`config.mk`:
```
export PLATFORM = asap7
export DESIGN_NAME = date_display_scan
export DESIGN_NICKNAME = d
export VERILOG_FILES = /design/src/rtl/disp_pkg.sv /design/src/rtl/bcd_to_seg.sv /design/src/rtl/date_display_scan.sv
export SDC_FILE = /design/constraint.sdc
export NUM_CORES = 1
export LEC_CHECK = 0
export BUFFER_PORTS_ARGS = -buffer_cell BUFx2_ASAP7_75t_R
export CAP_MARGIN = 5
export CORE_ASPECT_RATIO = 1.2
export CORE_UTILIZATION = 40
export CORNER = TC
export DETAILED_ROUTE_END_ITERATION = 6
export HOLD_SLACK_MARGIN = 8.0
export PLACE_DENSITY_LB_ADDON = 0.05
export RECOVER_POWER = 25
export SYNTH_ARGS = -nofsm -noshare
export SYNTH_HDL_FRONTEND = slang
export SYNTH_SLANG_ARGS = --single-unit
```
`constraint.sdc`:
```
# times in ps, capacitances in fF
create_clock -name clk -period 590 [get_ports clk]
set_input_delay 88.5 -clock clk [delete_from_list [all_inputs] [get_ports clk]]
set_output_delay 88.5 -clock clk [all_outputs]
set_load 1 [all_outputs]
```
`src/rtl/disp_pkg.sv`:
```
// Shared constants and helpers for the date/time seven-segment scanner.
// Segment patterns are active-high {g,f,e,d,c,b,a}; polarity is applied
// only when the top level loads its pin registers.
package disp_pkg;

  // Slot indices, leftmost digit first
  localparam logic [1:0] SLOT_L  = 2'd3;
  localparam logic [1:0] SLOT_ML = 2'd2;
  localparam logic [1:0] SLOT_MR = 2'd1;
  localparam logic [1:0] SLOT_R  = 2'd0;

  // Active-high segment patterns {g,f,e,d,c,b,a}
  localparam logic [6:0] SEG_0    = 7'h3F;
  localparam logic [6:0] SEG_1    = 7'h06;
  localparam logic [6:0] SEG_2    = 7'h5B;
  localparam logic [6:0] SEG_3    = 7'h4F;
  localparam logic [6:0] SEG_4    = 7'h66;
  localparam logic [6:0] SEG_5    = 7'h6D;
  localparam logic [6:0] SEG_6    = 7'h7D;
  localparam logic [6:0] SEG_7    = 7'h07;
  localparam logic [6:0] SEG_8    = 7'h7F;
  localparam logic [6:0] SEG_9    = 7'h6F;
  localparam logic [6:0] SEG_DASH = 7'h40;
  localparam logic [6:0] SEG_OFF  = 7'h00;

  // Convert an active-high segment vector to pin polarity
  function automatic logic [6:0] pol_seg(input logic [6:0] v, input logic act_low);
    return act_low ? ~v : v;
  endfunction

  // Convert an active-high anode vector to pin polarity
  function automatic logic [3:0] pol_an(input logic [3:0] v, input logic act_low);
    return act_low ? ~v : v;
  endfunction

  // Convert an active-high single pin to pin polarity
  function automatic logic pol_bit(input logic v, input logic act_low);
    return act_low ? ~v : v;
  endfunction

endpackage

```
`src/rtl/bcd_to_seg.sv`:
```
// Combinational BCD digit to active-high seven-segment pattern.
// Non-decimal codes render as a dash so corrupt counter values stay visible.
module bcd_to_seg
  import disp_pkg::*;
(
  input  logic [3:0] bcd,
  output logic [6:0] seg
);

  // Table lookup of the segment pattern for one digit
  always_comb begin
    seg = SEG_DASH;
    case (bcd)
      4'd0:    seg = SEG_0;
      4'd1:    seg = SEG_1;
      4'd2:    seg = SEG_2;
      4'd3:    seg = SEG_3;
      4'd4:    seg = SEG_4;
      4'd5:    seg = SEG_5;
      4'd6:    seg = SEG_6;
      4'd7:    seg = SEG_7;
      4'd8:    seg = SEG_8;
      4'd9:    seg = SEG_9;
      default: seg = SEG_DASH;
    endcase
  end

endmodule

```
`src/rtl/date_display_scan.sv`:
```
// Four-digit multiplexed seven-segment scanner for the date (MM.DD) and
// time (HH:MM) digit buses. Digits are captured once per frame so a frame
// never mixes old and new values. Pin registers are loaded from the
// next-state values, so the pins always describe the current slot/prescaler
// position with no extra cycle of lag.
module date_display_scan
  import disp_pkg::*;
#(
  parameter int REFRESH_DIV = 100000,
  parameter int GUARD       = 64,
  parameter int BLINK_SLOTS = 250,
  parameter int ACTIVE_LOW  = 1
) (
  input  logic       clk,
  input  logic       rst_n,
  input  logic       disp_sel,
  input  logic [3:0] d_mm1,
  input  logic [3:0] d_mm2,
  input  logic [3:0] d_dd1,
  input  logic [3:0] d_dd2,
  input  logic [3:0] t_hh1,
  input  logic [3:0] t_hh2,
  input  logic [3:0] t_mi1,
  input  logic [3:0] t_mi2,
  input  logic [3:0] blink_en,
  input  logic       lz_blank,
  output logic [3:0] an,
  output logic [6:0] seg,
  output logic       dp
);

  localparam int CW = (REFRESH_DIV > 1) ? $clog2(REFRESH_DIV) : 1;
  localparam int BW = (BLINK_SLOTS > 1) ? $clog2(BLINK_SLOTS) : 1;
  localparam logic [CW-1:0] CNT_MAX    = CW'(REFRESH_DIV - 1);
  localparam logic [CW-1:0] GUARD_V    = CW'(GUARD);
  localparam logic [BW-1:0] BLINK_LAST = BW'(BLINK_SLOTS - 1);
  localparam logic          AL         = (ACTIVE_LOW != 0);

  logic [CW-1:0] cnt_r, cnt_nxt_s;
  logic [1:0]    slot_r, slot_nxt_s;
  logic [BW-1:0] bcnt_r, bcnt_nxt_s;
  logic          phase_r, phase_nxt_s;
  logic [15:0]   latch_r, latch_nxt_s;
  logic          mode_r, mode_nxt_s;
  logic          wrap_s;

  logic [3:0]    digit_s;
  logic [6:0]    pat_s;
  logic          guard_s;
  logic          blank_s;
  logic [3:0]    an_h_s;
  logic [6:0]    seg_h_s;
  logic          dp_h_s;

  logic [3:0]    an_r;
  logic [6:0]    seg_r;
  logic          dp_r;

  // Next-state for prescaler, slot index, blink phase and frame latch
  always_comb begin
    wrap_s      = (cnt_r == CNT_MAX);
    cnt_nxt_s   = cnt_r;
    slot_nxt_s  = slot_r;
    bcnt_nxt_s  = bcnt_r;
    phase_nxt_s = phase_r;
    latch_nxt_s = latch_r;
    mode_nxt_s  = mode_r;
    if (wrap_s) begin
      cnt_nxt_s  = '0;
      // 2-bit decrement wraps 0 back to 3
      slot_nxt_s = slot_r - 2'd1;
      if (slot_r == SLOT_R) begin
        // Start of a new frame: capture the whole selected source at once
        latch_nxt_s = disp_sel ? {t_hh1, t_hh2, t_mi1, t_mi2}
                               : {d_mm1, d_mm2, d_dd1, d_dd2};
        mode_nxt_s  = disp_sel;
      end else begin
        latch_nxt_s = latch_r;
        mode_nxt_s  = mode_r;
      end
      if (slot_r == SLOT_L) begin
        // Blink cadence advances once per leftmost-slot completion
        if (bcnt_r == BLINK_LAST) begin
          bcnt_nxt_s  = '0;
          phase_nxt_s = ~phase_r;
        end else begin
          bcnt_nxt_s  = bcnt_r + BW'(1);
          phase_nxt_s = phase_r;
        end
      end else begin
        bcnt_nxt_s  = bcnt_r;
        phase_nxt_s = phase_r;
      end
    end else begin
      cnt_nxt_s  = cnt_r + CW'(1);
      slot_nxt_s = slot_r;
    end
  end

  // Select the latched digit belonging to the upcoming slot
  always_comb begin
    digit_s = 4'h0;
    case (slot_nxt_s)
      SLOT_L:  digit_s = latch_nxt_s[15:12];
      SLOT_ML: digit_s = latch_nxt_s[11:8];
      SLOT_MR: digit_s = latch_nxt_s[7:4];
      SLOT_R:  digit_s = latch_nxt_s[3:0];
      default: digit_s = 4'h0;
    endcase
  end

  bcd_to_seg u_bcd_to_seg (
    .bcd (digit_s),
    .seg (pat_s)
  );

  // Active-high pin values: guard first, then blanking, then normal drive
  always_comb begin
    guard_s = (cnt_nxt_s < GUARD_V);
    blank_s = (phase_nxt_s && blink_en[slot_nxt_s]) ||
              ((slot_nxt_s == SLOT_L) && lz_blank && (digit_s == 4'd0));
    an_h_s  = 4'b0000;
    seg_h_s = SEG_OFF;
    dp_h_s  = 1'b0;
    if (guard_s) begin
      an_h_s  = 4'b0000;
      seg_h_s = SEG_OFF;
      dp_h_s  = 1'b0;
    end else begin
      an_h_s  = 4'b0001 << slot_nxt_s;
      seg_h_s = blank_s ? SEG_OFF : pat_s;
      // Date: fixed point after MM; time: colon flashes against blink phase
      dp_h_s  = (slot_nxt_s == SLOT_ML) && (!mode_nxt_s || !phase_nxt_s);
    end
  end

  // Scan state registers
  always_ff @(posedge clk or negedge rst_n) begin
    if (!rst_n) begin
      cnt_r   <= '0;
      slot_r  <= SLOT_L;
      bcnt_r  <= '0;
      phase_r <= 1'b0;
      latch_r <= 16'h0000;
      mode_r  <= 1'b0;
    end else begin
      cnt_r   <= cnt_nxt_s;
      slot_r  <= slot_nxt_s;
      bcnt_r  <= bcnt_nxt_s;
      phase_r <= phase_nxt_s;
      latch_r <= latch_nxt_s;
      mode_r  <= mode_nxt_s;
    end
  end

  // Pin registers with polarity applied; reset forces every pin inactive
  always_ff @(posedge clk or negedge rst_n) begin
    if (!rst_n) begin
      an_r  <= pol_an(4'b0000, AL);
      seg_r <= pol_seg(SEG_OFF, AL);
      dp_r  <= pol_bit(1'b0, AL);
    end else begin
      an_r  <= pol_an(an_h_s, AL);
      seg_r <= pol_seg(seg_h_s, AL);
      dp_r  <= pol_bit(dp_h_s, AL);
    end
  end

  assign an  = an_r;
  assign seg = seg_r;
  assign dp  = dp_r;

endmodule
```
Yosys cells after proc, flatten, opt, wreduce, memory -nomap -nowiden
Memories as Yosys holds them, arrays and structs flattened.
Index checks and enable logic that the tools add are counted.
Widths: inputs -> output; s select.
{"block": "totals", "regBits": 57, "rom_bits": 112, "inputBits": 40, "wordCells": 56, "n_memories": 1}
{"memory": "(name not given)", "depth": 16, "width": 7, "read_ports": 1, "rd_clocked_by_memory_dff": 0, "wr": 0, "line_no": "bcd_to_seg.sv:13", "text": "case (bcd)"}
{"block": "classes", "n_addsub": 3, "n_lt_le_gt_ge": 2, "eq_ne": 6, "shifts": 1, "mux": 18, "bitwise": 4, "reduce_logical": 12}
{"op": "$mux 16", "n": 3}
{"op": "$add 17x1->17 const B", "n": 1}
{"op": "$eq 17x17->1 const B", "n": 1}
{"op": "$lt 17x7->1 const B", "n": 1}
{"op": "$mux 17", "n": 1}
{"op": "$pmux 4 s4", "n": 1}
{"op": "$mux 7", "n": 2}
{"op": "$add 8x1->8 const B", "n": 1}
{"op": "$eq 8x8->1 const B", "n": 1}
{"op": "$mux 8", "n": 1}
{"op": "$mux 1", "n": 7}
{"op": "$not 7->7", "n": 1}
{"op": "$eq 2x2->1 const B", "n": 3}
{"op": "$logic_and 1x1->1", "n": 4}
{"op": "$logic_not 2->1", "n": 2}
{"op": "$logic_not 4->1", "n": 1}
{"op": "$mux 4", "n": 1}
{"op": "$not 4->4", "n": 1}
{"op": "$shl 1x2->4 const A", "n": 1}
{"op": "$lt 2x3->1 const B", "n": 1}
{"op": "$bmux 1 s2", "n": 1}
{"op": "$eq 2x1->1 const B", "n": 1}
{"op": "$logic_not 1->1", "n": 2}
{"op": "$logic_or 1x1->1", "n": 2}
{"op": "4 further kinds", "n": 5}

Depth between registers and ports, before layout
{"block": "depth", "word_depth": 10, "mapped_depth": 11, "ltp_nobuf": 8}

By module
Synthesis repeated with hierarchy kept, for this count alone.
{"block": "unflattened", "hier_cells": 364, "hier_area_um2": 51.788}
{"mod": "date_display_scan", "instances": 1, "cells_each": 337, "area_per_inst_um2": 49.076, "seq_area_each_um2": 21.608}
{"mod": "bcd_to_seg", "instances": 1, "cells_each": 27, "area_per_inst_um2": 2.712, "seq_area_each_um2": 0.000}

Least setup slack after synthesis
No wires, ideal clock.
{"block": "synth_path", "path_kind": "reg-to-reg", "start": "reg cnt_r[0]", "end": "reg bcnt_r[7]", "arrival_ps": 416.4, "t_required_ps": 571.2, "slack_ps": 154.8, "path_stages_with_launch": 10, "path_buffers": 1, "period_less_slack_ps": 435.2, "path_cell_list": "DFFASRHQNx1 -> OR5x1 -> BUFx3 -> OR3x1 -> OR3x2 -> OR5x1 -> OR4x1 -> OR2x2 -> XOR2x2 -> AND2x2"}
{"block": "synth_between", "elab_chain_cells": 2}
{"item": "start: declaration", "line_no": "date_display_scan.sv:39", "text": "logic [CW-1:0] cnt_r, cnt_nxt_s;"}
{"item": "start signal: assignment", "line_no": "date_display_scan.sv:147", "text": "cnt_r <= cnt_nxt_s;"}
{"item": "$eq 17x17->1", "line_no": "date_display_scan.sv:61", "text": "wrap_s = (cnt_r == CNT_MAX);"}
{"item": "$reduce_and 2->1 (no line)"}
{"item": "end signal: assignment", "line_no": "date_display_scan.sv:149", "text": "bcnt_r <= bcnt_nxt_s;"}
{"item": "end: declaration", "line_no": "date_display_scan.sv:41", "text": "logic [BW-1:0] bcnt_r, bcnt_nxt_s;"}
Every way passes these cells.
A chain may end at the register's enable or synchronous reset.

Worst setup path in the final report
{"block": "layout_path", "start": "reg cnt_r[0]", "end": "reg seg_r[5] (netlist: seg[5])"}
{"block": "layout_between", "elab_cells_between_ends": 23, "cone_classes": "1 x add/sub; 1 x order compare; 4 x eq/ne; 9 x mux; 1 x bitwise; 6 x reduce/logical; 1 x memory"}
{"item": "$eq 17x17->1", "line_no": "date_display_scan.sv:61"}
{"item": "$mux 1", "line_no": "date_display_scan.sv:68", "text": "if (wrap_s) begin"}
{"item": "net phase_nxt_s", "line_no": "date_display_scan.sv:42", "text": "logic phase_r, phase_nxt_s;"}
{"item": "$logic_and 1x1->1", "line_no": "date_display_scan.sv:120", "text": "blank_s = (phase_nxt_s && blink_en[slot_nxt_s]) ||"}
{"item": "$logic_or 1x1->1", "line_no": "date_display_scan.sv:120"}
{"item": "$mux 7", "line_no": "date_display_scan.sv:131", "text": "seg_h_s = blank_s ? SEG_OFF : pat_s;"}
{"item": "$mux 7", "line_no": "date_display_scan.sv:125", "text": "if (guard_s) begin"}
{"item": "$not 7->7", "line_no": "disp_pkg.sv:28", "text": "return act_low ? ~v : v;"}
{"item": "end signal: assignment", "line_no": "date_display_scan.sv:160", "text": "seg_r <= pol_seg(SEG_OFF, AL);"}
{"item": "end signal: assignment", "line_no": "date_display_scan.sv:164", "text": "seg_r <= pol_seg(seg_h_s, AL);"}
{"item": "end: declaration", "line_no": "date_display_scan.sv:56", "text": "logic [6:0] seg_r;"}
The timed path passes the listed nets, and every way through them passes these cells. The select of a mux whose other input is x is not followed.

==> results <==
- The run finished with clean final reports.
- The net count of the finished layout is 512.
- The final count of pins violating max slew is 0.
- In this run the worst setup path begins at cnt_r[0]$_DFF_PN0_.
- The detailed-route vias per instance is 6.39.
- The die span in y is 14.4 um.
- Counting distinct cell types in the post-synthesis netlist gives 36.
- The remaining number of nets flagged by the antenna check after routing is 0.
- The area used by sequential logic in the layout is 21.6 sq um.
- The transition at the pin with the smallest max-transition slack is 141 ps.
- In this run, post-CTS hold repair placed 0 buffers.
- In this run the static leakage power is between 50 and 60 nW.
- The wire length on M4 is 77 um.
- The maximum fanout encountered on the critical timing path is 13.
- The worst pin sits at a relative slew slack of 56.0%.
- Counting I/O delays and the setup requirement, the final critical path takes between 500 and 600 ps.
- After synthesis the netlist holds a flip-flop and latch count of 57.
- The final weighted congestion in routability-driven placement is 0.560.
- The final clock skew is 3.86 ps.
- In this run the number of H-tree levels came out at 3.
- The die covers 178 sq um.
- The signal on the critical path passes through OR5x1 -> OR3x1 -> OR3x2 -> OR4x1 -> XOR2x2 -> AO22x1 -> AO31x2 -> AO211x2.
- The number of optimization iterations in the first detailed-route pass is 3.
- In the final layout, the multi-input gates occupy 26.9 sq um.
- Timing would allow up to 1950 MHz.
- Counting the buffers created by CTS gives 9.
- The I/O pin count is 52.
- The total routing usage reported by global routing is 7.49%.
- Sequential cells account for 41.6% of the total power.
- In this run the deepest clock path goes through 2 buffers.
- The number of rows created at floorplan is 45.
- The largest single stage delay on the critical path is roughly 83 ps.
- The part of the total power dissipated in the clock network is 50.9%.
- The total clock sinks is 57.
- The number of input and output port buffers inserted is 51.
- Among all stages on the critical path, the largest delay is contributed by OR5x1_ASAP7_75t_R.
- STA classifies the critical path startpoint as a register.
- In this run the register-to-register setup slack is 78 ps.
- TritonCTS built the clock tree.
- The number of setup violations in the final report is 0.
- The setup total negative slack is 0 ps.
- Of the available clock period, the critical path in the final layout requires 86.8%.
- The root buffer cell is BUFx4_ASAP7_75t_R.
- The endpoint required time on the critical path is 633 ps.
- The total wire length after detailed routing is 1.03 mm.
- The most instantiated flip-flop cell in the synthesis netlist is DFFASRHQNx1_ASAP7_75t_R.
- Max-cap violations in this run came to 0.
- Entering global routing, the biggest net connects 31 pins.
- The worst IR drop on VDD is about 1.1 mV.
- The number of resized instances in the post-cts repair step is 0.
- Dividing the detail-routed wire length by the instance count gives 1.82 um.
- After floorplanning, the core was sized to cover 125 sq um.
- The cell area power density is 3050 nW/um^2.
- The launching point of the worst reg2reg path is cnt_r[0]$_DFF_PN0_.
- The number of warnings printed during yosys synthesis is 1.
- The endpoint arrival time on the critical path is 555 ps.
- At the later pin of the worst-skew pair, clock insertion delay measures ~61 ps.
- For this configuration, the core starts out at a cell density of slightly above 40%.
- The library cells used most frequently in the layout, excluding fill and tap cells, are DFFASRHQNx1_ASAP7_75t_R (57), TIEHIx1_ASAP7_75t_R (57), BUFx2_ASAP7_75t_R (52).
- The fill cell instance count of the final layout is 691.
- In this run the critical register-to-register path is captured at seg[5]$_DFF_PN1_.
- The final antenna diode count is 0.
- Once detailed placement completed, the half-perimeter wirelength came to 811 um.
- The total count of hold-check failures in the final report is 0.
- The worst path meets setup with 78.1 ps of slack.
- The first global-routing pass estimated roughly 1.7 mm of wire.
- From synthesis to final layout, the design area changed by 19.6%.
- Of the synthesized area, sequential elements account for 42.1%.
- Global routing finished with a remaining overflow of 0.
- The synthesized cell area is 51.4 sq um.
- The switching share of total power is 26.1%.
- The internal power of the cells totals 0.138 mW.
- Synthesis produced a netlist whose cell count is 362.
- The critical path is of the reg2reg type.
- The wire length on M2 is between 400 and 500 um.
- The critical path capture point type is a register.
- The post-route DRC violation count is 0.
- Measured along the x axis, the die boundary spans 12.3 um.
- The worst setup slack after placement is a little over 80 ps.
- The most critical setup path has its endpoint at seg[5]$_DFF_PN1_.
- Setup repair after global routing left no endpoint under its margin.
- The analysis attributes to net switching a power of 0.0489 mW.
- The number of global-route vias before repair is 3434.
- The number of setup buffers added after CTS is 0.
- Clock-pin slew was measured on the worst setup and hold paths at about 20 ps.
- Across all layers, the routed design uses roughly 3600 vias.
- The per-instance average area after synthesis is around 0.14 sq um.
- Power comes to 0.187 mW.
- The number of DRC markers in iteration 0 is 53.
- In this run, the combinational gates consume 7.5% of the power.
- The share of synthesized registers carrying an async set or reset is 100%.
- The fraction of final layout cells sized beyond drive strength 1 is 34.5%.
- Measured in cells, the most critical reg-to-reg path has a length of 8.
- The path class of the tightest hold or removal check is in2async.
- The M3 wire length is 505 um.
## worst min path at each step
stage,startpoint,end,cells past startpoint
2_1_floorplan,cnt_r[0]$_DFF_PN0_,cnt_r[0]$_DFF_PN0_,0
3_3_place_gp,cnt_r[0]$_DFF_PN0_,cnt_r[0]$_DFF_PN0_,0
3_5_place_dp,cnt_r[0]$_DFF_PN0_,cnt_r[0]$_DFF_PN0_,0
4_1_cts,rst_n,mode_r$_DFF_PN0_,1
5_1_grt,rst_n,mode_r$_DFF_PN0_,1
6_report,rst_n,mode_r$_DFF_PN0_,1
## state kept, by name, summed over array words and instances, names as in the netlist
name,count
bcnt_r,8
dp,1
cnt_r,17
phase_r,1
mode_r,1
latch_r,16
seg,7
an,4
slot_r,2
## logic make-up after synthesis
| family | share of synthesized area (%) |
|---|---|
| flops | 42.1 |
| xor+xnor | 5.00 |
| simple gates | 26.1 |
| other cells | 0.0852 |
| buf+inv | 5.45 |
| compound gates | 21.3 |
## metrics by stage
stage / instances / util (%) / area [sq um] / hold slack (ps)
after detailed placement: 551 / 47.5 / 59.6 / 59.8
after global routing: 566 / 49.0 / 61.4 / 43.6
after floorplan: 418 / - / 53.8 / 57.2
after CTS: 566 / 49.0 / 61.4 / 45.4
final: 566 / 49.0 / 61.4 / 43.6
after global placement: 551 / 47.5 / 59.6 / 58.8
## power groups by stage
stage                     clock [mW]  combinational, mW  sequential, mW
after detailed placement           0             0.0141          0.0802
after floorplan                    0            0.00650          0.0802
after CTS                     0.0978             0.0141          0.0779
after global placement             0             0.0141          0.0802
after global routing           0.102             0.0153          0.0778
final                         0.0953             0.0141          0.0779
## cells in the mapped netlist (5+ instances only)
master,n,area share (%)
AND4x1_ASAP7_75t_R,11,2.2
AOI21x1_ASAP7_75t_R,15,3.4
OAI21x1_ASAP7_75t_R,7,1.6
AND2x2_ASAP7_75t_R,24,4.1
BUFx2_ASAP7_75t_R,9,1.3
OA21x2_ASAP7_75t_R,12,2.4
AO21x1_ASAP7_75t_R,19,3.2
OR3x1_ASAP7_75t_R,23,3.9
OA22x2_ASAP7_75t_R,5,1.4
XNOR2x2_ASAP7_75t_R,6,1.9
DFFASRHQNx1_ASAP7_75t_R,57,42
OR4x1_ASAP7_75t_R,15,3.0
OA211x2_ASAP7_75t_R,17,3.9
XOR2x2_ASAP7_75t_R,10,3.1
AND3x1_ASAP7_75t_R,10,1.7
INVx1_ASAP7_75t_R,41,3.5
NAND2x1_ASAP7_75t_R,35,6.0
OR2x2_ASAP7_75t_R,9,1.5
NOR2x1_ASAP7_75t_R,9,1.5
## worst max-delay path: cells and delay by family, from the launching register on
family	cells	cell delay, ps
flip-flops	1	77
AO/OA/AOI/OAI	3	90
AND/OR/NAND/NOR	4	278
XOR/XNOR	1	45
## layout make-up
class | instances | share of cell area, %
Multi-Input combinational cell | 250 | 43.8
Timing Repair Buffer | 56 | 6.77
Clock inverter | 1 | 0.119
Sequential cell | 57 | 35.2
Tie cell | 57 | 4.06
Inverter | 41 | 2.92
Clock buffer | 14 | 2.85
Tap cell | 90 | 4.27
## metal layers
layer / vias up / GRT usage [%] / share of wire, %
M1: 1432 / - / -
M2: 1999 / 16.9 / 40
M3: 156 / 14.7 / 49
M4: 31 / 2.36 / 7.5
M5: 0 / 2.76 / 3.0
M6: 0 / 0 / 0
M7: - / 0 / 0
Note: power is estimated with default switching activity, not from simulation.
